Note: the PDK is modified. The flow below ran on IHP SG13G2 with a modified .lib file, in which the cells' delays, pin capacitances and power were randomly rescaled. The results are therefore not those of the original IHP SG13G2. The other PDK files (.lef, .gds, wire RC) are unchanged.

### config.mk
export PLATFORM = ihp-sg13g2
export DESIGN_NAME = pcm_fetch
export DESIGN_NICKNAME = d
export VERILOG_FILES = /design/src/rtl/pcm_fetch.sv
export SDC_FILE = /design/constraint.sdc
export NUM_CORES = 1
export LEC_CHECK = 0
export CAP_MARGIN = 20
export CELL_PAD_IN_SITES_DETAIL_PLACEMENT = 0
export CELL_PAD_IN_SITES_GLOBAL_PLACEMENT = 1
export CORE_ASPECT_RATIO = 1.25
export CORE_MARGIN = 24
export CORE_UTILIZATION = 47
export CTS_CLUSTER_DIAMETER = 150
export CTS_CLUSTER_SIZE = 5
export DETAILED_ROUTE_END_ITERATION = 8
export DONT_BUFFER_PORTS = 1
export GPL_TIMING_DRIVEN = 0
export HOLD_SLACK_MARGIN = 0.12
export LIB_FILES = /design/modified/sg13g2_stdcell_typ_1p20V_25C.lib
export PLACE_DENSITY_LB_ADDON = 0.1
export SYNTH_ARGS = -nofsm -noshare
export SYNTH_HDL_FRONTEND = slang
export SYNTH_SLANG_ARGS = --single-unit
### constraint.sdc
create_clock -name clk_i -period 5.2 [get_ports clk_i]
set_input_delay 0.78 -clock clk_i [delete_from_list [all_inputs] [get_ports clk_i]]
set_output_delay 0.78 -clock clk_i [all_outputs]
set_load 0.005 [all_outputs]
### src/rtl/pcm_fetch.sv
// pcm_fetch: prefetches 16-bit stereo PCM frames from byte-wide SRAM over
// Wishbone into a small FIFO and presents one frame per codec word-clock period.
module pcm_fetch #(
   parameter int ADDR_W     = 19,
   parameter int FIFO_AW    = 2,
   parameter int START_ADDR = 44
) (
   input  logic                clk_i,
   input  logic                rst_i,
   input  logic                start_i,
   input  logic                stop_i,
   input  logic                loop_i,
   input  logic [ADDR_W-1:0]   end_addr_i,
   input  logic                wclk_i,
   output logic                wb_cyc_o,
   output logic                wb_we_o,
   output logic [ADDR_W-1:0]   wb_adr_o,
   input  logic [7:0]          wb_dat_i,
   input  logic                wb_ack_i,
   output logic [15:0]         left_o,
   output logic [15:0]         right_o,
   output logic                busy_o,
   output logic                underrun_o,
   output logic [FIFO_AW:0]    level_o
);

   typedef enum logic [2:0] {IDLE, REQ, ACK, GAP, PUSH} state_t;

   localparam int DEPTH = 1 << FIFO_AW;
   localparam logic [ADDR_W:0] FIRST_END = (ADDR_W+1)'(START_ADDR + 4);

   state_t               state;
   logic [ADDR_W-1:0]    addr;
   logic [ADDR_W-1:0]    end_latched;
   logic [3:0][7:0]      slots;
   logic [2:0]           byte_cnt;
   logic                 discard;
   logic [31:0]          fifo_mem [DEPTH];
   logic [FIFO_AW-1:0]   wr_ptr;
   logic [FIFO_AW-1:0]   rd_ptr;
   logic                 wclk_s1, wclk_s2, wclk_d;

   logic rise, empty, full, past_end, no_data, fetch_done, push, pop;

   assign wb_we_o    = 1'b0;
   assign rise       = wclk_s2 & ~wclk_d;
   assign empty      = (level_o == '0);
   assign full       = (level_o == (FIFO_AW+1)'(DEPTH));
   assign past_end   = ({1'b0, addr} + (ADDR_W+1)'(4)) > {1'b0, end_latched};
   assign no_data    = {1'b0, end_latched} < FIRST_END;
   assign fetch_done = (state == IDLE) && past_end && !loop_i;
   assign push       = (state == PUSH);
   assign pop        = rise && busy_o && !empty;

   always_ff @(posedge clk_i or posedge rst_i) begin
      if (rst_i) begin
         wclk_s1 <= 1'b0;
         wclk_s2 <= 1'b0;
         wclk_d  <= 1'b0;
      end else begin
         wclk_s1 <= wclk_i;
         wclk_s2 <= wclk_s1;
         wclk_d  <= wclk_s2;
      end
   end

   // NOTE: FIFO storage has no reset; level_o alone decides which entries are valid.
   always_ff @(posedge clk_i) begin
      if (push) fifo_mem[wr_ptr] <= slots;
   end

   always_ff @(posedge clk_i or posedge rst_i) begin
      if (rst_i) begin
         state       <= IDLE;
         addr        <= '0;
         end_latched <= '0;
         slots       <= '0;
         byte_cnt    <= '0;
         discard     <= 1'b0;
         wb_cyc_o    <= 1'b0;
         wb_adr_o    <= '0;
         wr_ptr      <= '0;
         rd_ptr      <= '0;
         level_o     <= '0;
         left_o      <= '0;
         right_o     <= '0;
         busy_o      <= 1'b0;
         underrun_o  <= 1'b0;
      end else begin
         case (state)
            IDLE: if (busy_o) begin
               if (no_data) busy_o <= 1'b0;
               else if (past_end) begin
                  if (loop_i) addr <= ADDR_W'(START_ADDR);
               end else if (!full) state <= REQ;
            end
            REQ: begin
               wb_cyc_o <= 1'b1;
               wb_adr_o <= addr;
               state    <= ACK;
            end
            ACK: if (wb_ack_i) begin
               wb_cyc_o <= 1'b0;
               if (discard) begin
                  discard <= 1'b0;
                  state   <= IDLE;
               end else begin
                  slots[addr[1:0]] <= wb_dat_i;
                  addr     <= addr + 1'b1;
                  byte_cnt <= byte_cnt + 1'b1;
                  state    <= GAP;
               end
            end
            GAP:  state <= (byte_cnt == 3'd4) ? PUSH : REQ;
            PUSH: begin
               byte_cnt <= '0;
               state    <= IDLE;
            end
            default: state <= IDLE;
         endcase

         if (push) wr_ptr <= wr_ptr + 1'b1;
         if (pop)  rd_ptr <= rd_ptr + 1'b1;
         if (push && !pop)      level_o <= level_o + 1'b1;
         else if (pop && !push) level_o <= level_o - 1'b1;

         if (rise && busy_o) begin
            if (!empty) begin
               left_o  <= fifo_mem[rd_ptr][15:0];
               right_o <= fifo_mem[rd_ptr][31:16];
            end else begin
               left_o     <= '0;
               right_o    <= '0;
               underrun_o <= 1'b1;
               if (fetch_done) busy_o <= 1'b0;
            end
         end

         // NOTE: start/stop come last so their assignments override everything above.
         if (start_i || stop_i) begin
            wr_ptr   <= '0;
            rd_ptr   <= '0;
            level_o  <= '0;
            byte_cnt <= '0;
            if (state == ACK && !wb_ack_i) begin
               discard <= 1'b1;
            end else begin
               discard  <= 1'b0;
               wb_cyc_o <= 1'b0;
               state    <= IDLE;
            end
            if (stop_i) begin
               busy_o  <= 1'b0;
               left_o  <= '0;
               right_o <= '0;
            end else begin
               busy_o      <= 1'b1;
               underrun_o  <= 1'b0;
               end_latched <= end_addr_i;
               addr        <= ADDR_W'(START_ADDR);
            end
         end
      end
   end

endmodule

### ihp-sg13g2_excerpts/config.mk
# Some lines of ihp-sg13g2/config.mk
# A value set with ?= is a default, which the design's own settings replace.
export DONT_USE_CELLS += \
sg13g2_lgcp_1 \
sg13g2_sighold \
sg13g2_slgcp_1 \
sg13g2_dfrbp_2
export CORE_MARGIN ?= 17.5
export PLACE_DENSITY ?= 0.65
export MIN_ROUTING_LAYER    ?= Metal2
export MAX_ROUTING_LAYER    ?= Metal5
### ihp-sg13g2_excerpts/tech.lef
# Some lines of ihp-sg13g2/lef/sg13g2_tech.lef
LAYER Metal1
  TYPE ROUTING ;
  DIRECTION HORIZONTAL ;
  PITCH 0.42 ;
  WIDTH 0.16 ;
END Metal1
LAYER Metal2
  TYPE ROUTING ;
  DIRECTION VERTICAL ;
  PITCH 0.48 ;
  WIDTH 0.20 ;
END Metal2
LAYER Metal3
  TYPE ROUTING ;
  DIRECTION HORIZONTAL ;
  PITCH 0.42 ;
  WIDTH 0.20 ;
END Metal3
LAYER Metal4
  TYPE ROUTING ;
  DIRECTION VERTICAL ;
  PITCH 0.48 ;
  WIDTH 0.20 ;
END Metal4
LAYER Metal5
  TYPE ROUTING ;
  DIRECTION HORIZONTAL ;
  PITCH 0.42 ;
  WIDTH 0.20 ;
END Metal5
# Some lines of ihp-sg13g2/lef/sg13g2_stdcell.lef
SITE CoreSite
  CLASS CORE ;
  SIZE 0.48 BY 3.78 ;
END CoreSite
### ihp-sg13g2_excerpts/setRC.tcl
# Some lines of ihp-sg13g2/setRC.tcl
# kohm/um and pF/um, for estimates until the routed wires are extracted.
set_layer_rc -layer Metal2 -resistance 2.53519E-03 -capacitance 1.69121E-04
set_layer_rc -layer Metal3 -resistance 1.54329E-03 -capacitance 1.82832E-04
set_layer_rc -layer Metal4 -resistance 6.31424E-04 -capacitance 1.66454E-04
set_layer_rc -layer Metal5 -resistance 6.84051E-04 -capacitance 8.57431E-05
set_wire_rc -signal -resistance 2.07259E-03 -capacitance 1.73072E-04
set_wire_rc -clock -resistance 2.48603E-03 -capacitance 1.44812E-04
### ihp-sg13g2_excerpts/modified/cells.lib
/* modified .lib: these are not the original PDK's values */
/* Excerpt of the modified library that the flow read. It holds, for a selection of cell families,
   the type with the most total area after synthesis of the first run. Some cells of the worst setup
   path after layout of the first run are included. Delay tables are given for some arcs of that
   path, cut to the rows and columns near its slews and loads. Where several tables fit an arc's
   edges, the slowest sets its delay; tables that set no delay on this path are left out. The other
   tables are samples, cut to their first index points. Everything else is left out. */
/* /design/modified/sg13g2_stdcell_typ_1p20V_25C.lib (modified) */
library (sg13g2_stdcell_typ_1p20V_25C) {
  delay_model : table_lookup;
  capacitive_load_unit (1,pf);
  leakage_power_unit : "1pW";
  time_unit : "1ns";
  voltage_unit : "1V";
  nom_voltage : 1.2;
  power_lut_template (POWER_7x7ds1) {
    variable_1 : input_transition_time;
    variable_2 : total_output_net_capacitance;
  }
  lu_table_template (TIMING_DELAY_7x7ds1) {
    variable_1 : input_net_transition;
    variable_2 : total_output_net_capacitance;
  }
  power_lut_template (passive_POWER_7x1ds1) {
    variable_1 : input_transition_time;
  }
  cell (sg13g2_a221oi_1) {
    area : 14.5152;
    pin (Y) {
      direction : "output";
      function : "!((A1*A2)+(B1*B2)+C1)";
      max_capacitance : 0.3;
      timing () {
        related_pin : "A2";
        timing_sense : negative_unate;
        timing_type : combinational;
        when : "(A1 * B1 * !B2 * !C1)";
        cell_rise (TIMING_DELAY_7x7ds1) {
          index_1 ("0.0186, 0.0966, 0.174");
          index_2 ("0.001, 0.0234");
          values ( \
            "0.115062, 0.308731", \
            "0.144421, 0.339309", \
            "0.164366, 0.362025" \
          );
        }
      }
    }
    pin (A1) {
      direction : "input";
      capacitance : 0.0034412;
      rise_capacitance : 0.00341185;
      fall_capacitance : 0.00347055;
    }
    pin (A2) {
      direction : "input";
      capacitance : 0.00348287;
      rise_capacitance : 0.00353888;
      fall_capacitance : 0.00342686;
    }
    pin (B1) {
      direction : "input";
      capacitance : 0.00339245;
      rise_capacitance : 0.0033828;
      fall_capacitance : 0.00340211;
    }
    pin (B2) {
      direction : "input";
      capacitance : 0.00350388;
      rise_capacitance : 0.00357889;
      fall_capacitance : 0.00342889;
    }
    pin (C1) {
      direction : "input";
      capacitance : 0.00331284;
      rise_capacitance : 0.00340271;
      fall_capacitance : 0.00322298;
    }
  }
  cell (sg13g2_a22oi_1) {
    area : 10.8486;
    cell_leakage_power : 87.485;
    pin (Y) {
      direction : "output";
      function : "!((A1*A2)+(B1*B2))";
      max_capacitance : 0.3;
    }
    pin (A1) {
      direction : "input";
      capacitance : 0.00360019;
      rise_capacitance : 0.00357346;
      fall_capacitance : 0.00362691;
    }
    pin (A2) {
      direction : "input";
      capacitance : 0.003591;
      rise_capacitance : 0.00365059;
      fall_capacitance : 0.00353142;
    }
    pin (B1) {
      direction : "input";
      capacitance : 0.00352393;
      rise_capacitance : 0.00368306;
      fall_capacitance : 0.00336481;
    }
    pin (B2) {
      direction : "input";
      capacitance : 0.00349785;
      rise_capacitance : 0.0035714;
      fall_capacitance : 0.00342432;
    }
  }
  cell (sg13g2_and3_2) {
    area : 12.7008;
    pin (X) {
      direction : "output";
      function : "(A*B*C)";
      max_capacitance : 0.6;
      timing () {
        related_pin : "B";
        timing_sense : positive_unate;
        timing_type : combinational;
        cell_rise (TIMING_DELAY_7x7ds1) {
          index_1 ("0.174, 0.3294");
          index_2 ("0.001, 0.0468");
          values ( \
            "0.242297, 0.364902", \
            "0.297004, 0.424405" \
          );
        }
      }
    }
    pin (A) {
      direction : "input";
      capacitance : 0.00326971;
      rise_capacitance : 0.00326493;
      fall_capacitance : 0.00327448;
    }
    pin (B) {
      direction : "input";
      capacitance : 0.00323067;
      rise_capacitance : 0.00329066;
      fall_capacitance : 0.00317068;
    }
    pin (C) {
      direction : "input";
      capacitance : 0.00323564;
      rise_capacitance : 0.00331003;
      fall_capacitance : 0.00316124;
    }
  }
  cell (sg13g2_and4_1) {
    area : 14.5152;
    cell_leakage_power : 106.336;
    pin (X) {
      direction : "output";
      function : "(A*B*C*D)";
      max_capacitance : 0.3;
    }
    pin (A) {
      direction : "input";
      capacitance : 0.00303331;
      rise_capacitance : 0.00301619;
      fall_capacitance : 0.00305042;
    }
    pin (B) {
      direction : "input";
      capacitance : 0.00319461;
      rise_capacitance : 0.00323873;
      fall_capacitance : 0.00315048;
    }
    pin (C) {
      direction : "input";
      capacitance : 0.00318872;
      rise_capacitance : 0.00324476;
      fall_capacitance : 0.00313268;
    }
    pin (D) {
      direction : "input";
      capacitance : 0.00319891;
      rise_capacitance : 0.00326703;
      fall_capacitance : 0.00313078;
    }
  }
  cell (sg13g2_buf_1) {
    area : 7.2576;
    cell_leakage_power : 67.2934;
    pin (X) {
      direction : "output";
      function : "A";
      max_capacitance : 0.3;
    }
    pin (A) {
      direction : "input";
      capacitance : 0.00258026;
      rise_capacitance : 0.00261371;
      fall_capacitance : 0.00254682;
    }
  }
  cell (sg13g2_buf_8) {
    area : 23.5872;
    pin (X) {
      direction : "output";
      function : "A";
      max_capacitance : 2.4;
      timing () {
        related_pin : "A";
        timing_sense : positive_unate;
        timing_type : combinational;
        cell_rise (TIMING_DELAY_7x7ds1) {
          index_1 ("0.0186, 0.0966");
          index_2 ("0.001, 0.1872");
          values ( \
            "0.0413441, 0.0952461", \
            "0.0693221, 0.124094" \
          );
        }
      }
    }
    pin (A) {
      direction : "input";
      capacitance : 0.00976499;
      rise_capacitance : 0.00992809;
      fall_capacitance : 0.0096019;
    }
  }
  cell (sg13g2_dfrbpq_1) {
    area : 48.9888;
    cell_leakage_power : 270.573;
    pin (Q) {
      direction : "output";
      function : "IQ";
      max_capacitance : 0.3;
      timing () {
        related_pin : "CLK";
        timing_sense : non_unate;
        timing_type : rising_edge;
        cell_rise (TIMING_DELAY_7x7ds1) {
          index_1 ("0.0186, 0.0966");
          index_2 ("0.001, 0.0234, 0.039");
          values ( \
            "0.12505, 0.177245, 0.211898", \
            "0.155106, 0.207762, 0.242507" \
          );
        }
      }
    }
    pin (CLK) {
      direction : "input";
      capacitance : 0.00271429;
      rise_capacitance : 0.00290996;
      fall_capacitance : 0.002486;
      internal_power () {
        rise_power (passive_POWER_7x1ds1) {
          index_1 ("0.0186, 0.0966, 0.174");
          values ( \
            "0.0149132, 0.0143917, 0.0144273" \
          );
        }
      }
    }
    pin (D) {
      direction : "input";
      capacitance : 0.00139123;
      rise_capacitance : 0.00138134;
      fall_capacitance : 0.00140113;
    }
    pin (RESET_B) {
      direction : "input";
      capacitance : 0.00498493;
      rise_capacitance : 0.00499466;
      fall_capacitance : 0.00497681;
    }
    ff (IQ,IQN) {
      clear : "RESET_B'";
      clocked_on : "CLK";
      next_state : "D";
    }
  }
  cell (sg13g2_inv_1) {
    area : 5.4432;
    cell_leakage_power : 51.6626;
    pin (Y) {
      direction : "output";
      function : "!(A)";
      max_capacitance : 0.3;
      timing () {
        related_pin : "A";
        timing_sense : negative_unate;
        timing_type : combinational;
        cell_rise (TIMING_DELAY_7x7ds1) {
          index_1 ("0.0186, 0.0966");
          index_2 ("0.001, 0.0234");
          values ( \
            "0.0160405, 0.0662196", \
            "0.0310701, 0.0993556" \
          );
        }
      }
    }
    pin (A) {
      direction : "input";
      capacitance : 0.00344094;
      rise_capacitance : 0.00350304;
      fall_capacitance : 0.00337885;
    }
  }
  cell (sg13g2_mux2_1) {
    area : 18.144;
    cell_leakage_power : 142.877;
    pin (X) {
      direction : "output";
      function : "(!S*A0)+(S*A1)";
      max_capacitance : 0.3;
      timing () {
        related_pin : "A0";
        timing_sense : positive_unate;
        timing_type : combinational;
        cell_rise (TIMING_DELAY_7x7ds1) {
          index_1 ("0.0186, 0.0966, 0.174");
          index_2 ("0.001, 0.0234, 0.039");
          values ( \
            "0.0777625, 0.147273, 0.190965", \
            "0.112718, 0.182556, 0.226343", \
            "0.136505, 0.207222, 0.25115" \
          );
        }
      }
      internal_power () {
        related_pin : "S";
        rise_power (POWER_7x7ds1) {
          index_1 ("0.0186, 0.0966, 0.174");
          index_2 ("0.001, 0.0234, 0.039");
          values ( \
            "0.00698911, 0.00728217, 0.00730335", \
            "0.00691878, 0.00719698, 0.00724195", \
            "0.00689476, 0.00711844, 0.00716587" \
          );
        }
      }
    }
    pin (A0) {
      direction : "input";
      capacitance : 0.00294738;
      rise_capacitance : 0.00299239;
      fall_capacitance : 0.00290236;
    }
    pin (A1) {
      direction : "input";
      capacitance : 0.00305769;
      rise_capacitance : 0.00310251;
      fall_capacitance : 0.00301286;
    }
    pin (S) {
      direction : "input";
      capacitance : 0.00535333;
      rise_capacitance : 0.00540239;
      fall_capacitance : 0.00530427;
    }
  }
  cell (sg13g2_nand3_1) {
    area : 9.072;
    cell_leakage_power : 43.5924;
    pin (Y) {
      direction : "output";
      function : "!(A*B*C)";
      max_capacitance : 0.3;
    }
    pin (A) {
      direction : "input";
      capacitance : 0.00279338;
      rise_capacitance : 0.00282827;
      fall_capacitance : 0.00275849;
    }
    pin (B) {
      direction : "input";
      capacitance : 0.00291921;
      rise_capacitance : 0.00302146;
      fall_capacitance : 0.00281695;
    }
    pin (C) {
      direction : "input";
      capacitance : 0.00288979;
      rise_capacitance : 0.00300724;
      fall_capacitance : 0.00277235;
    }
  }
  cell (sg13g2_nand4_1) {
    area : 10.8864;
    pin (Y) {
      direction : "output";
      function : "!(A*B*C*D)";
      max_capacitance : 0.3;
      timing () {
        related_pin : "C";
        timing_sense : negative_unate;
        timing_type : combinational;
        cell_fall (TIMING_DELAY_7x7ds1) {
          index_1 ("0.0186, 0.0966, 0.174, 0.3294");
          index_2 ("0.001, 0.0234");
          values ( \
            "0.0570166, 0.185122", \
            "0.0754848, 0.206713", \
            "0.0883894, 0.225482", \
            "0.107451, 0.259194" \
          );
        }
      }
    }
    pin (A) {
      direction : "input";
      capacitance : 0.0027849;
      rise_capacitance : 0.0028154;
      fall_capacitance : 0.00275439;
    }
    pin (B) {
      direction : "input";
      capacitance : 0.00292003;
      rise_capacitance : 0.00301377;
      fall_capacitance : 0.00282628;
    }
    pin (C) {
      direction : "input";
      capacitance : 0.0029382;
      rise_capacitance : 0.00304427;
      fall_capacitance : 0.00283213;
    }
    pin (D) {
      direction : "input";
      capacitance : 0.00290936;
      rise_capacitance : 0.00302763;
      fall_capacitance : 0.0027911;
    }
  }
  cell (sg13g2_nor2_1) {
    area : 7.2576;
    cell_leakage_power : 52.2418;
    pin (Y) {
      direction : "output";
      function : "!(A+B)";
      max_capacitance : 0.3;
    }
    pin (A) {
      direction : "input";
      capacitance : 0.00450021;
      rise_capacitance : 0.00445803;
      fall_capacitance : 0.00454239;
    }
    pin (B) {
      direction : "input";
      capacitance : 0.00432021;
      rise_capacitance : 0.0044293;
      fall_capacitance : 0.0042111;
    }
  }
  cell (sg13g2_nor2_2) {
    area : 10.8864;
    pin (Y) {
      direction : "output";
      function : "!(A+B)";
      max_capacitance : 0.3;
      timing () {
        related_pin : "A";
        timing_sense : negative_unate;
        timing_type : combinational;
        cell_fall (TIMING_DELAY_7x7ds1) {
          index_1 ("0.174, 0.3294, 0.6408");
          index_2 ("0.039, 0.0648");
          values ( \
            "0.148554, 0.186819", \
            "0.198703, 0.248627", \
            "0.272353, 0.339924" \
          );
        }
      }
    }
    pin (A) {
      direction : "input";
      capacitance : 0.00858891;
      rise_capacitance : 0.00852125;
      fall_capacitance : 0.00865658;
    }
    pin (B) {
      direction : "input";
      capacitance : 0.00829439;
      rise_capacitance : 0.00851166;
      fall_capacitance : 0.00807711;
    }
  }
  cell (sg13g2_o21ai_1) {
    area : 9.072;
    cell_leakage_power : 58.2544;
    pin (Y) {
      direction : "output";
      function : "!((A1+A2)*B1)";
      max_capacitance : 0.3;
      timing () {
        related_pin : "A2";
        timing_sense : negative_unate;
        timing_type : combinational;
        cell_fall (TIMING_DELAY_7x7ds1) {
          index_1 ("0.0186, 0.0966, 0.174");
          index_2 ("0.001, 0.0234, 0.039");
          values ( \
            "0.0389292, 0.132336, 0.195881", \
            "0.0619399, 0.167054, 0.231419", \
            "0.0745186, 0.195675, 0.263093" \
          );
        }
      }
      internal_power () {
        related_pin : "B1";
        rise_power (POWER_7x7ds1) {
          index_1 ("0.0186, 0.0966, 0.174");
          index_2 ("0.001, 0.0234");
          values ( \
            "0.001519, 0.00197964", \
            "0.00138144, 0.00176794", \
            "0.00151444, 0.00163819" \
          );
        }
      }
    }
    pin (A1) {
      direction : "input";
      capacitance : 0.00397843;
      rise_capacitance : 0.00408773;
      fall_capacitance : 0.00386913;
    }
    pin (A2) {
      direction : "input";
      capacitance : 0.00394191;
      rise_capacitance : 0.0041625;
      fall_capacitance : 0.00372132;
    }
    pin (B1) {
      direction : "input";
      capacitance : 0.00378736;
      rise_capacitance : 0.00389355;
      fall_capacitance : 0.00368118;
    }
  }
  cell (sg13g2_or3_1) {
    area : 12.7008;
    cell_leakage_power : 52.4269;
    pin (X) {
      direction : "output";
      function : "(A+B+C)";
      max_capacitance : 0.3;
      timing () {
        related_pin : "A";
        timing_sense : positive_unate;
        timing_type : combinational;
        cell_rise (TIMING_DELAY_7x7ds1) {
          index_1 ("0.0186, 0.0966, 0.174");
          index_2 ("0.001, 0.0234, 0.039");
          values ( \
            "0.0619741, 0.126909, 0.168871", \
            "0.101224, 0.166538, 0.208461", \
            "0.127909, 0.194271, 0.236158" \
          );
        }
      }
    }
    pin (A) {
      direction : "input";
      capacitance : 0.00298336;
      rise_capacitance : 0.00299553;
      fall_capacitance : 0.00297121;
    }
    pin (B) {
      direction : "input";
      capacitance : 0.00290677;
      rise_capacitance : 0.00294904;
      fall_capacitance : 0.00286451;
    }
    pin (C) {
      direction : "input";
      capacitance : 0.00276354;
      rise_capacitance : 0.0028743;
      fall_capacitance : 0.0026528;
    }
  }
  cell (sg13g2_tiehi) {
    area : 7.2576;
    cell_leakage_power : 36.001;
    pin (L_HI) {
      direction : "output";
      function : "1";
    }
  }
  cell (sg13g2_xnor2_1) {
    area : 14.5152;
    cell_leakage_power : 149.971;
    pin (Y) {
      direction : "output";
      function : "!(A^B)";
      max_capacitance : 0.3;
      timing () {
        related_pin : "A";
        timing_sense : non_unate;
        timing_type : combinational;
        cell_rise (TIMING_DELAY_7x7ds1) {
          index_1 ("0.0186, 0.0966, 0.174");
          index_2 ("0.001, 0.0234, 0.039");
          values ( \
            "0.0723468, 0.247932, 0.367542", \
            "0.108977, 0.290715, 0.410809", \
            "0.131733, 0.327668, 0.448799" \
          );
        }
      }
    }
    pin (A) {
      direction : "input";
      capacitance : 0.00612775;
      rise_capacitance : 0.00616393;
      fall_capacitance : 0.00609157;
    }
    pin (B) {
      direction : "input";
      capacitance : 0.00554626;
      rise_capacitance : 0.00556947;
      fall_capacitance : 0.00552304;
    }
  }
}
# results with the modified .lib
# Cells and area after synthesis of the first run, for the excerpt's cell types
# synth_cell_usage
cell_type	count	area_um2
dfrbpq_1	269	13178.0
mux2_1	188	3411.1
o21ai_1	62	562.5
buf_1	76	551.6
nor2_1	74	537.1
a22oi_1	38	412.2
nand3_1	33	299.4
xnor2_1	15	217.7
nand4_1	14	152.4
inv_1	22	119.8
or3_1	9	114.3
buf_8	4	94.3
a221oi_1	6	87.1
and4_1	4	58.1
and3_2	1	12.7
nor2_2	1	10.9
tiehi	1	7.3
types not in the excerpt (20)	190	2792.4
total	1007	22618.7

# Slew, load and delay along the final worst setup path of the first run
# Loads are pin plus wire capacitance. Wire resistance can move a delay away from a plain table lookup.
# layout_launch
path_kind	flip-flop to flip-flop
launch_clock_arrival_ns	0.2362
# layout_path_arcs
cell_type	arc	edges	wire_delay_in_ns	in_slew_ns	load_cap_pF	cell_delay_ns
dfrbpq_1	CLK to Q	rise to rise	0.0000	0.0166	0.0108	0.1470
buf_8	A to X	rise to rise	0.0001	0.0424	0.0225	0.0560
buf_1	A to X	rise to rise	0.0006	0.0187	0.0438	0.1268
nand4_1	C to Y	rise to fall	0.0006	0.1358	0.0052	0.1071
buf_4	A to X	fall to fall	0.0000	0.0737	0.0301	0.0805
buf_1	A to X	fall to fall	0.0005	0.0280	0.0563	0.1364
nor3_2	B to Y	fall to rise	0.0013	0.1319	0.0470	0.3136
and3_2	B to X	rise to rise	0.0005	0.3215	0.0239	0.3574
o21ai_1	A2 to Y	rise to fall	0.0005	0.1051	0.0046	0.0806
o21ai_1	A2 to Y	fall to rise	0.0000	0.0562	0.0210	0.2140
nor3_1	B to Y	rise to fall	0.0002	0.2320	0.0052	0.0990
a221oi_1	A2 to Y	fall to rise	0.0000	0.0662	0.0205	0.3019
nor2_2	A to Y	rise to fall	0.0002	0.3012	0.0537	0.2157
buf_4	A to X	fall to fall	0.0002	0.1521	0.0210	0.0976
buf_1	A to X	fall to fall	0.0001	0.0258	0.0604	0.1422
o21ai_1	A1 to Y	fall to rise	0.0016	0.1412	0.0040	0.1269
# layout_capture
arrival_time_ns	2.8454
required_ns	5.3290
setup_slack_ns	2.4836

# results with the modified .lib
==> results of run 1 <==
-- cell usage in the layout, fill, tap and decap left out, drive strengths merged, types with 10 or more instances in the layout --
| master | n |
|---|---|
| buf | 235 |
| nand2b | 11 |
| nand4 | 14 |
| a22oi | 38 |
| nor3 | 18 |
| o21ai | 62 |
| xor2 | 13 |
| nand2 | 40 |
| tiehi | 128 |
| nand3b | 10 |
| a21oi | 14 |
| nor2 | 75 |
| mux4 | 32 |
| mux2 | 188 |
| xnor2 | 15 |
| nor2b | 13 |
| nand3 | 33 |
| dfrbpq | 269 |
| inv | 22 |
-- path summary, 6_finish.rpt --
kind / start / to / slack [ps] / cells past startpoint
max in group asynchronous: rst_i / slots[28] / 3740 / 6
worst min-delay path: wclk_s1 / wclk_s2 / 150 / 0
worst max-delay path: addr[4] / addr[10] / 2480 / 15
worst min register to register: wclk_s1 / wclk_s2 / 150 / 0
worst max register to register: addr[4] / addr[10] / 2480 / 15
min in group asynchronous: rst_i / wb_adr_o[8] / 900 / 3
-- where the power goes --
group | internal (mW) | switching, mW
sequential | 3.87 | 0.0384
combinational | 0.0492 | 0.0893
clock | 1.96 | 0.740
-- metal layers --
metal | vias up | share of wire | track usage
Metal1 | 4304 | - | -
Metal3 | 129 | 0.41 | 0.127
Metal4 | 0 | 0.022 | 0
Metal5 | - | 0 | 0
Metal2 | 3846 | 0.57 | 0.224
-- sequential cells by signal, indices dropped and copies added (netlist names), 2 cells and up --
| register | count |
|---|---|
| fifo_mem | 128 |
| wr_ptr | 2 |
| byte_cnt | 3 |
| rd_ptr | 2 |
| slots | 32 |
| addr | 19 |
| level_o | 3 |
| left_o | 16 |
| wb_adr_o | 19 |
| state | 3 |
| end_latched | 19 |
| right_o | 16 |
-- final cells by class --
cell class | instances | area (sq um) | area share
timing repair buffer | 85 | 617 | 0.0229
multi-input combinational | 630 | 8610 | 0.320
clock buffer | 66 | 2760 | 0.103
inverter | 22 | 120 | 0.00445
sequential | 269 | 13200 | 0.490
tie | 129 | 936 | 0.0348
buffer | 84 | 693 | 0.0257
-- cells by family (layout without fill, tap and decap cells) --
group / count (synthesis) / in the layout / share of synthesized area
other: 2 / 129 / 0.000642
multiplexers: 220 / 220 / 0.205
buffers and inverters: 106 / 257 / 0.0359
AO/OA/AOI/OAI: 124 / 124 / 0.0548
flip-flops: 269 / 269 / 0.583
XOR/XNOR: 28 / 28 / 0.0180
AND/OR/NAND/NOR: 258 / 258 / 0.103
-- metrics by stage --
step,std cells,cell area [sq um]
after floorplan,1134,23500
after global placement,1134,23500
after detailed placement,1219,24200
after CTS,1285,26900
after global routing,1285,26900
final,1285,26900
==> flow_metrics.tcl, run 1 <==
set metrics [dict create \
    run_status "complete, no violations" \
    via_per_inst 6.44 \
    hold_viol 0 \
    synth_ff_type "dfrbpq_1" \
    dp_hpwl_mm 35.2 \
    hp-class "reg2reg" \
    core-area_sq_mm 0.0474 \
    grt_pass1_wl_mm 68.4 \
    place.gp.congestion 0.476 \
    yosys-top-cells-count "dfrbpq_1 (269), mux2_1 (188), buf_1 (76), nor2_1 (74), o21ai_1 (62)" \
    cpPeakStageDelay_ps 360 \
    fin_nets 1318 \
    irDropWorstVdd_mv 14.5 \
    power-per-cell-area_mw_per_mm2 251 \
    arrival_ps 2850 \
    maxCapViolations 0 \
    gr-usage-all-layers 0.0853 \
    synth.avg_cell_area_sq_um 22.5 \
    setup_viol 0 \
    cp-start-kind "flop" \
    start_util 0.477 \
    finish.utilization 0.568 \
    drive_gt1_frac 0.0623 \
    ys_warn_count 1 \
    firstDrtPassIters 5 \
    drc_errors 0 \
    grt-ovfl-total 0 \
    die_h_um 293 \
    synth_top_area_share 0.583 \
    metal4WireLength_mm 1.00 \
    synthMostInstantiatedCell "dfrbpq_1" \
    synth_area_leaders "dfrbpq_1 (58%), mux2_1 (15%), mux4_1 (5.4%)" \
    n_fill_cell 2355 \
    io_buffers 0 \
    synth_cell_types 37 \
    post-place-ws_ps 2540 \
    fin_hold_ws_ps 150 \
    syn-cell-area_sq_mm 0.0226 \
    fin_setup_tns_ps 0 \
    numCtsBuffers 63 \
    path_delay_family "simple AND/OR/NAND/NOR gates" \
    cp-end-kind "flop" \
    synth_seq_area_share 0.583 \
    layout_setup_ws_ps 2480 \
    drt_iter0_drc 397 \
    num_vias 8279 \
    rsz0062_at_grt "no" \
    path_buf_inv 6 \
    grt_max_degree 9 \
    leakagePower_nw 894 \
    clkTransAtPathRegs_ps 20 \
    ys_seq_elements 269 \
    cts_sinks 269 \
    wl_per_cell_um 36.0 \
    crit_slowest_cell "and3_2" \
    ctsResizeCount 0 \
    worstMarginPinSlew_ps 577 \
    wl_metal2_mm 26.2 \
    synthCells 1007 \
    skew_ps 8.06 \
    dieWidth_um 244 \
    clock.fmax_ghz 0.368 \
    cts_hold_buffers 0 \
    min_period_ps 2720 \
    metal3_length_mm 19.0 \
    n_antenna_cell 0 \
    num_rows 64 \
    cts_tree "done" \
    drv_fanout 0 \
    wirelength_mm 46.2 \
    antenna_found_initial 0 \
    clk_latency_ps 240 \
    maxSlewViolCount 0 \
    finalCritPeriodShare 0.522 \
    pin_count 92 \
    area_growth_pct 19.0 \
    dieArea_sq_mm 0.0716 \
    first_global_vias 8742 \
    path_cells "buf_8, buf_1, nand4_1, buf_4, buf_1, nor3_2, and3_2, o21ai_1, o21ai_1, nor3_1, a221oi_1, nor2_2, buf_4, buf_1, o21ai_1" \
    clock-root-buffer "buf_8" \
    synth.largest_area_cell "dfrbpq_1" \
    finalPower_mw 6.75 \
    cp.required_ps 5330 \
    clockBufferDepth 3 \
    slew_headroom 0.770 \
    drtAntennaViolNets 0 \
    tap_cells 0 \
    cts_setup_buffers 0 \
    worstPathMaxFanout 8 \
    htree_num_levels 3 \
    critPathKind "reg2reg" \
]
(Power assumes the default switching activity.)
==> run 2: changes to the inputs <==
- clock period: 5.2 -> 2.3 ns (I/O delays scaled with it)
# results with the modified .lib
==> flow_metrics.tcl, run 2 (synthesis results as in run 1) <==
set metrics [dict create \
    tap_cells 0 \
    post-place-ws_ps -359 \
    area_growth_pct 19.7 \
    fin_hold_ws_ps 150 \
    drt_iter0_drc 429 \
    cp-start-kind "flop" \
    largest_register_ffs 128 \
    cts_sinks 269 \
    worstPathMaxFanout 8 \
    min_period_ps 2160 \
    critPathKind "reg2reg" \
    p_switching_mw 1.97 \
    place.gp.congestion 0.476 \
    die_h_um 293 \
    cp.required_ps 2430 \
    htree_num_levels 3 \
    drtAntennaViolNets 0 \
    seq_area_sq_mm 0.0132 \
    cp-end-kind "flop" \
    cpPeakStageDelay_ps 180 \
    reg.largest.list "fifo_mem: 128 flops, slots: 32 flops" \
    skew_ps 7.56 \
    final_area_sq_mm 0.0271 \
    num_vias 8366 \
    via_per_inst 6.43 \
    multi_input_area_sq_mm 0.00864 \
    core-area_sq_mm 0.0474 \
    dieArea_sq_mm 0.0716 \
    dieWidth_um 244 \
    grt_pass1_wl_mm 68.4 \
    combPwrFrac 0.021 \
    slew_headroom 0.765 \
    irDropWorstVdd_mv 32.8 \
    p_clk_frac 0.399 \
    drv_fanout 0 \
    n_antenna_cell 0 \
    first_global_vias 8768 \
    clk_latency_ps 240 \
    maxCapViolations 0 \
    path_buf_inv 11 \
    pin_count 92 \
    placed_area_sq_mm 0.0242 \
    layout_common_cells "dfrbpq_1 (269), mux2_1 (188), buf_1 (167)" \
    arrival_ps 2290 \
    n_fill_cell 2352 \
    drc_errors 0 \
    hold_viol 0 \
    wl_per_cell_um 35.6 \
    antenna_found_initial 0 \
    gr-usage-all-layers 0.0854 \
    num_rows 64 \
    numCtsBuffers 63 \
    leakagePower_nw 888 \
    setup_viol 0 \
    fin_nets 1334 \
    clkTransAtPathRegs_ps 20 \
    power-per-cell-area_mw_per_mm2 564 \
    final_common_cell "dfrbpq_1" \
    dp_hpwl_mm 35.2 \
    clockBufferDepth 3 \
    path_delay_family "buffers and inverters" \
    cts_tree "done" \
    grt_max_degree 9 \
    drive_gt1_frac 0.0707 \
    worstMarginPinSlew_ps 589 \
    crit_top_cell "buf_2" \
    path_cells "buf_8, buf_1, nand4_1, buf_4, buf_2, buf_1, buf_2, or4_1, nand4_1, buf_2, buf_1, nor2_1, a221oi_1, o21ai_1, a221oi_1, buf_2, nor2_2, buf_4, buf_2, o21ai_1" \
    start_util 0.477 \
    firstDrtPassIters 4 \
    clock.fmax_ghz 0.463 \
    crit_slowest_cell "or4_1" \
    instances_no_fill 1301 \
    io_buffers 0 \
    hp-class "reg2reg" \
    run_status "complete, no violations" \
    layout_setup_ws_ps 141 \
    top_register "fifo_mem" \
    finalCritPeriodShare 0.939 \
    dp.cells 1219 \
    switching_share 0.129 \
    cell_internal_pwr_mw 13.3 \
    finalPower_mw 15.3 \
    grt-ovfl-total 0 \
    seqPwrFrac 0.579 \
    clock-root-buffer "buf_8" \
    maxSlewViolCount 0 \
    wirelength_mm 46.4 \
]
[run 2: path summary, 6_finish.rpt]
path | from | end | slack, ps | cells past startpoint
max | addr[5] | addr[10] | 140 | 20
min | wclk_s1 | wclk_s2 | 150 | 0
max reg2reg | addr[5] | addr[10] | 140 | 20
min reg2reg | wclk_s1 | wclk_s2 | 150 | 0
max in group asynchronous | rst_i | slots[28] | 1290 | 6
min in group asynchronous | rst_i | wb_adr_o[8] | 460 | 3
[run 2: metal layers]
metal	vias to the layer above	track usage	wire (um)
Metal1	4336	-	-
Metal2	3896	0.225	26300
Metal3	134	0.127	19100
Metal4	0	0	982
Metal5	-	0	0
[run 2: power groups by stage]
stage | Combinational (mW) | Sequential, mW | Clock, mW
final | 0.328 | 8.84 | 6.10
after detailed placement | 0.312 | 8.89 | 0
after global routing | 0.368 | 8.86 | 6.31
after global placement | 0.284 | 8.92 | 0
after floorplan | 0.229 | 8.88 | 0
after CTS | 0.320 | 8.85 | 6.13
[run 2: metrics by stage]
| step | TNS [ps] | utilization |
|---|---|---|
| global route | -4.68 | 0.572 |
| detailed placement | -4300 | 0.510 |
| finish | 0 | 0.572 |
| floorplan | 0 | - |
| global placement | -122930 | 0.497 |
| CTS | 0 | 0.571 |
[run 2: cell type report]
cell class | count | area share
clock buffer | 66 | 0.102
sequential | 269 | 0.487
timing repair buffer | 101 | 0.0280
inverter | 22 | 0.00442
multi-input combinational | 630 | 0.319
tie | 129 | 0.0346
buffer | 84 | 0.0256
[run 2: what timing repair did]
item	4_1_cts	5_1_grt
hold buffers	1	0
setup buffers	9	6
pin swaps	6	7
endpoints found under the setup margin	21	21
gates resized for setup	4	5
hold endpoints to repair	1	0
==> run 3: changes to the inputs <==
- ABC_AREA: unset -> 1
- CORE_UTILIZATION: 47 -> 45
# results with the modified .lib
==> flow_metrics.tcl, run 3 <==
set metrics [dict create \
    layout_common_cells "nand2_1 (341), o21ai_1 (274), dfrbpq_1 (269)" \
    wl_metal2_mm 30.0 \
    top_register "fifo_mem" \
    grt-ovfl-total 0 \
    setup_viol 0 \
    worstPathMaxFanout 8 \
    drc_errors 0 \
    combPwrFrac 0.027 \
    dieArea_sq_mm 0.0767 \
    skew_ps 7.31 \
    metal3_length_mm 21.7 \
    largest_register_ffs 128 \
    seqPwrFrac 0.577 \
    cp-start-kind "flop" \
    min_from "wclk_s1" \
    drt_iter0_drc 505 \
    clock.fmax_ghz 0.551 \
    grt_max_degree 9 \
    r2r-end "addr[8]" \
    place.gp.congestion 0.490 \
    clkTransAtPathRegs_ps 20 \
    dp_hpwl_mm 41.7 \
    multi_input_area_sq_mm 0.00850 \
    finalCritPeriodShare 0.789 \
    syn-cell-area_sq_mm 0.0235 \
    ctsResizeCount 0 \
    irDropWorstVdd_mv 10.6 \
    cts_tree "done" \
    wl_per_cell_um 29.0 \
    maxSlewViolCount 0 \
    tap_cells 0 \
    die_h_um 304 \
    instances_no_fill 1818 \
    rsz0062_at_grt "no" \
    hp-class "reg2reg" \
    metal4WireLength_mm 1.03 \
    via_per_inst 5.79 \
    drtAntennaViolNets 0 \
    clk_latency_ps 250 \
    pin_count 92 \
    cp-end-kind "flop" \
    hold_viol 0 \
    core-area_sq_mm 0.0518 \
    critPathKind "reg2reg" \
    synth_area_leaders "dfrbpq_1 (56%), o21ai_1 (11%), nand2_1 (11%)" \
    reg.largest.list "fifo_mem: 128 flops, slots: 32 flops" \
    synth.avg_cell_area_sq_um 15.4 \
    firstDrtPassIters 5 \
    cell_internal_pwr_mw 13.4 \
    hold_depth 0 \
    drv_fanout 0 \
    start_util 0.455 \
    reg2reg_from "addr[4]" \
    synth.largest_area_cell "dfrbpq_1" \
    cts_sinks 269 \
    seq_area_sq_mm 0.0132 \
    wirelength_mm 52.7 \
    slew_headroom 0.879 \
    p_switching_mw 2.10 \
    switching_share 0.136 \
    synth_ff_type "dfrbpq_1" \
    min_period_ps 1820 \
    cts_hold_buffers 1 \
    placed_area_sq_mm 0.0252 \
    synth_cell_types 30 \
    r2r_cells 23 \
    reg2reg_slack_ps 480 \
    run_status "complete, no violations" \
    num_rows 67 \
    yosys-top-cells-count "nand2_1 (341), o21ai_1 (274), dfrbpq_1 (269), inv_1 (214), nand3_1 (104)" \
    leakagePower_nw 991 \
    first_global_vias 10863 \
    io_buffers 0 \
    fin_setup_tns_ps 0 \
    synth_seq_area_share 0.560 \
    final_area_sq_mm 0.0280 \
    synthCells 1525 \
    area_growth_pct 18.8 \
    power-per-cell-area_mw_per_mm2 553 \
    num_vias 10521 \
    htree_num_levels 3 \
    drive_gt1_frac 0.0473 \
    grt_pass1_wl_mm 79.0 \
    gr-usage-all-layers 0.0898 \
    dieWidth_um 253 \
    clockBufferDepth 3 \
    n_antenna_cell 0 \
    antenna_found_initial 0 \
    fin_hold_ws_ps 154 \
    worstMarginPinSlew_ps 304 \
    arrival_ps 1970 \
    maxCapViolations 0 \
    dp.cells 1751 \
    ys_seq_elements 269 \
    final_common_cell "nand2_1" \
    clock-root-buffer "buf_8" \
    whs_endpoint "wclk_s2" \
    p_clk_frac 0.396 \
    cp.required_ps 2450 \
    n_fill_cell 2924 \
    numCtsBuffers 63 \
    cts_setup_buffers 0 \
    synthMostInstantiatedCell "nand2_1" \
    synth_top_area_share 0.560 \
    finalPower_mw 15.5 \
    ys_warn_count 1 \
    fin_nets 1851 \
]
run 3: cell types whose count changed after synthesis, sizes merged, moves of 71 or more:
cell	previous run	this run
inv	22	217
mux2	188	19
nand2	40	350
nand2b	11	87
nand3	33	104
o21ai	62	274
run 3: worst max-delay path by stage:
stage | from | endpoint | depth (start not counted)
6_report | addr[4] | addr[8] | 23
5_1_grt | addr[2] | addr[15] | 22
4_1_cts | addr[4] | addr[8] | 23
3_5_place_dp | addr[4] | addr[8] | 23
3_3_place_gp | rst_i | left_o[8] | 1
2_1_floorplan | rst_i | addr[0] | 1
run 3: cell type report:
class / instances / area share
multi-input cells: 948 / 0.304
tie cells: 129 / 0.0335
inverters: 217 / 0.0424
flip-flops and latches: 269 / 0.471
plain buffers: 89 / 0.0240
repair buffers: 100 / 0.0263
clock buffers: 66 / 0.0988
run 3: logic make-up (layout without fill, tap and decap cells):
logic type             count (synthesis)  count (layout)  synth area share
XOR/XNOR                               2               2           0.00123
AO/OA/AOI/OAI                        347             347             0.144
other                                  2             129          0.000616
multiplexers                          19              19            0.0146
flip-flops                           269             269             0.560
buffers and inverters                306             472            0.0789
AND/OR/NAND/NOR                      580             580             0.201
run 3: power by group through the flow:
| stage | registers, mW | logic, mW | clock network (mW) |
|---|---|---|---|
| final | 8.92 | 0.418 | 6.13 |
| after floorplan | 8.95 | 0.281 | 0 |
| after global placement | 9.00 | 0.381 | 0 |
| after global routing | 8.94 | 0.475 | 6.35 |
| after detailed placement | 8.97 | 0.417 | 0 |
| after CTS | 8.93 | 0.418 | 6.16 |
run 3: through the flow:
stage,utilization,setup slack (ps)
global route,0.540,295
finish,0.540,484
global placement,0.472,-865
CTS,0.540,471
detailed placement,0.486,479
floorplan,-,4.34
run 3: critical path, cell delays in order, from the launching register on:
cell	delay [ps]
dfrbpq_1	170
nand3_1	70
buf_4	70
nor2_2	160
nand4_1	200
inv_1	60
nand2_2	60
inv_2	30
nand2_2	40
nand3b_1	50
nand2b_1	40
nand3b_1	100
nor2_2	100
nand2_1	50
nand2_1	40
nand2_2	40
inv_2	30
nand2_2	30
nand2_2	40
buf_8	60
buf_1	140
nand3_1	80
nand2b_1	40
inv_1	20
run 3: routing by layer:
layer   vias up  part of all wire  track usage
Metal1     5575                 -            -
Metal2     4808              0.57        0.237
Metal3      138              0.41        0.132
Metal4        0             0.020     0.000728
Metal5        -                 0            0
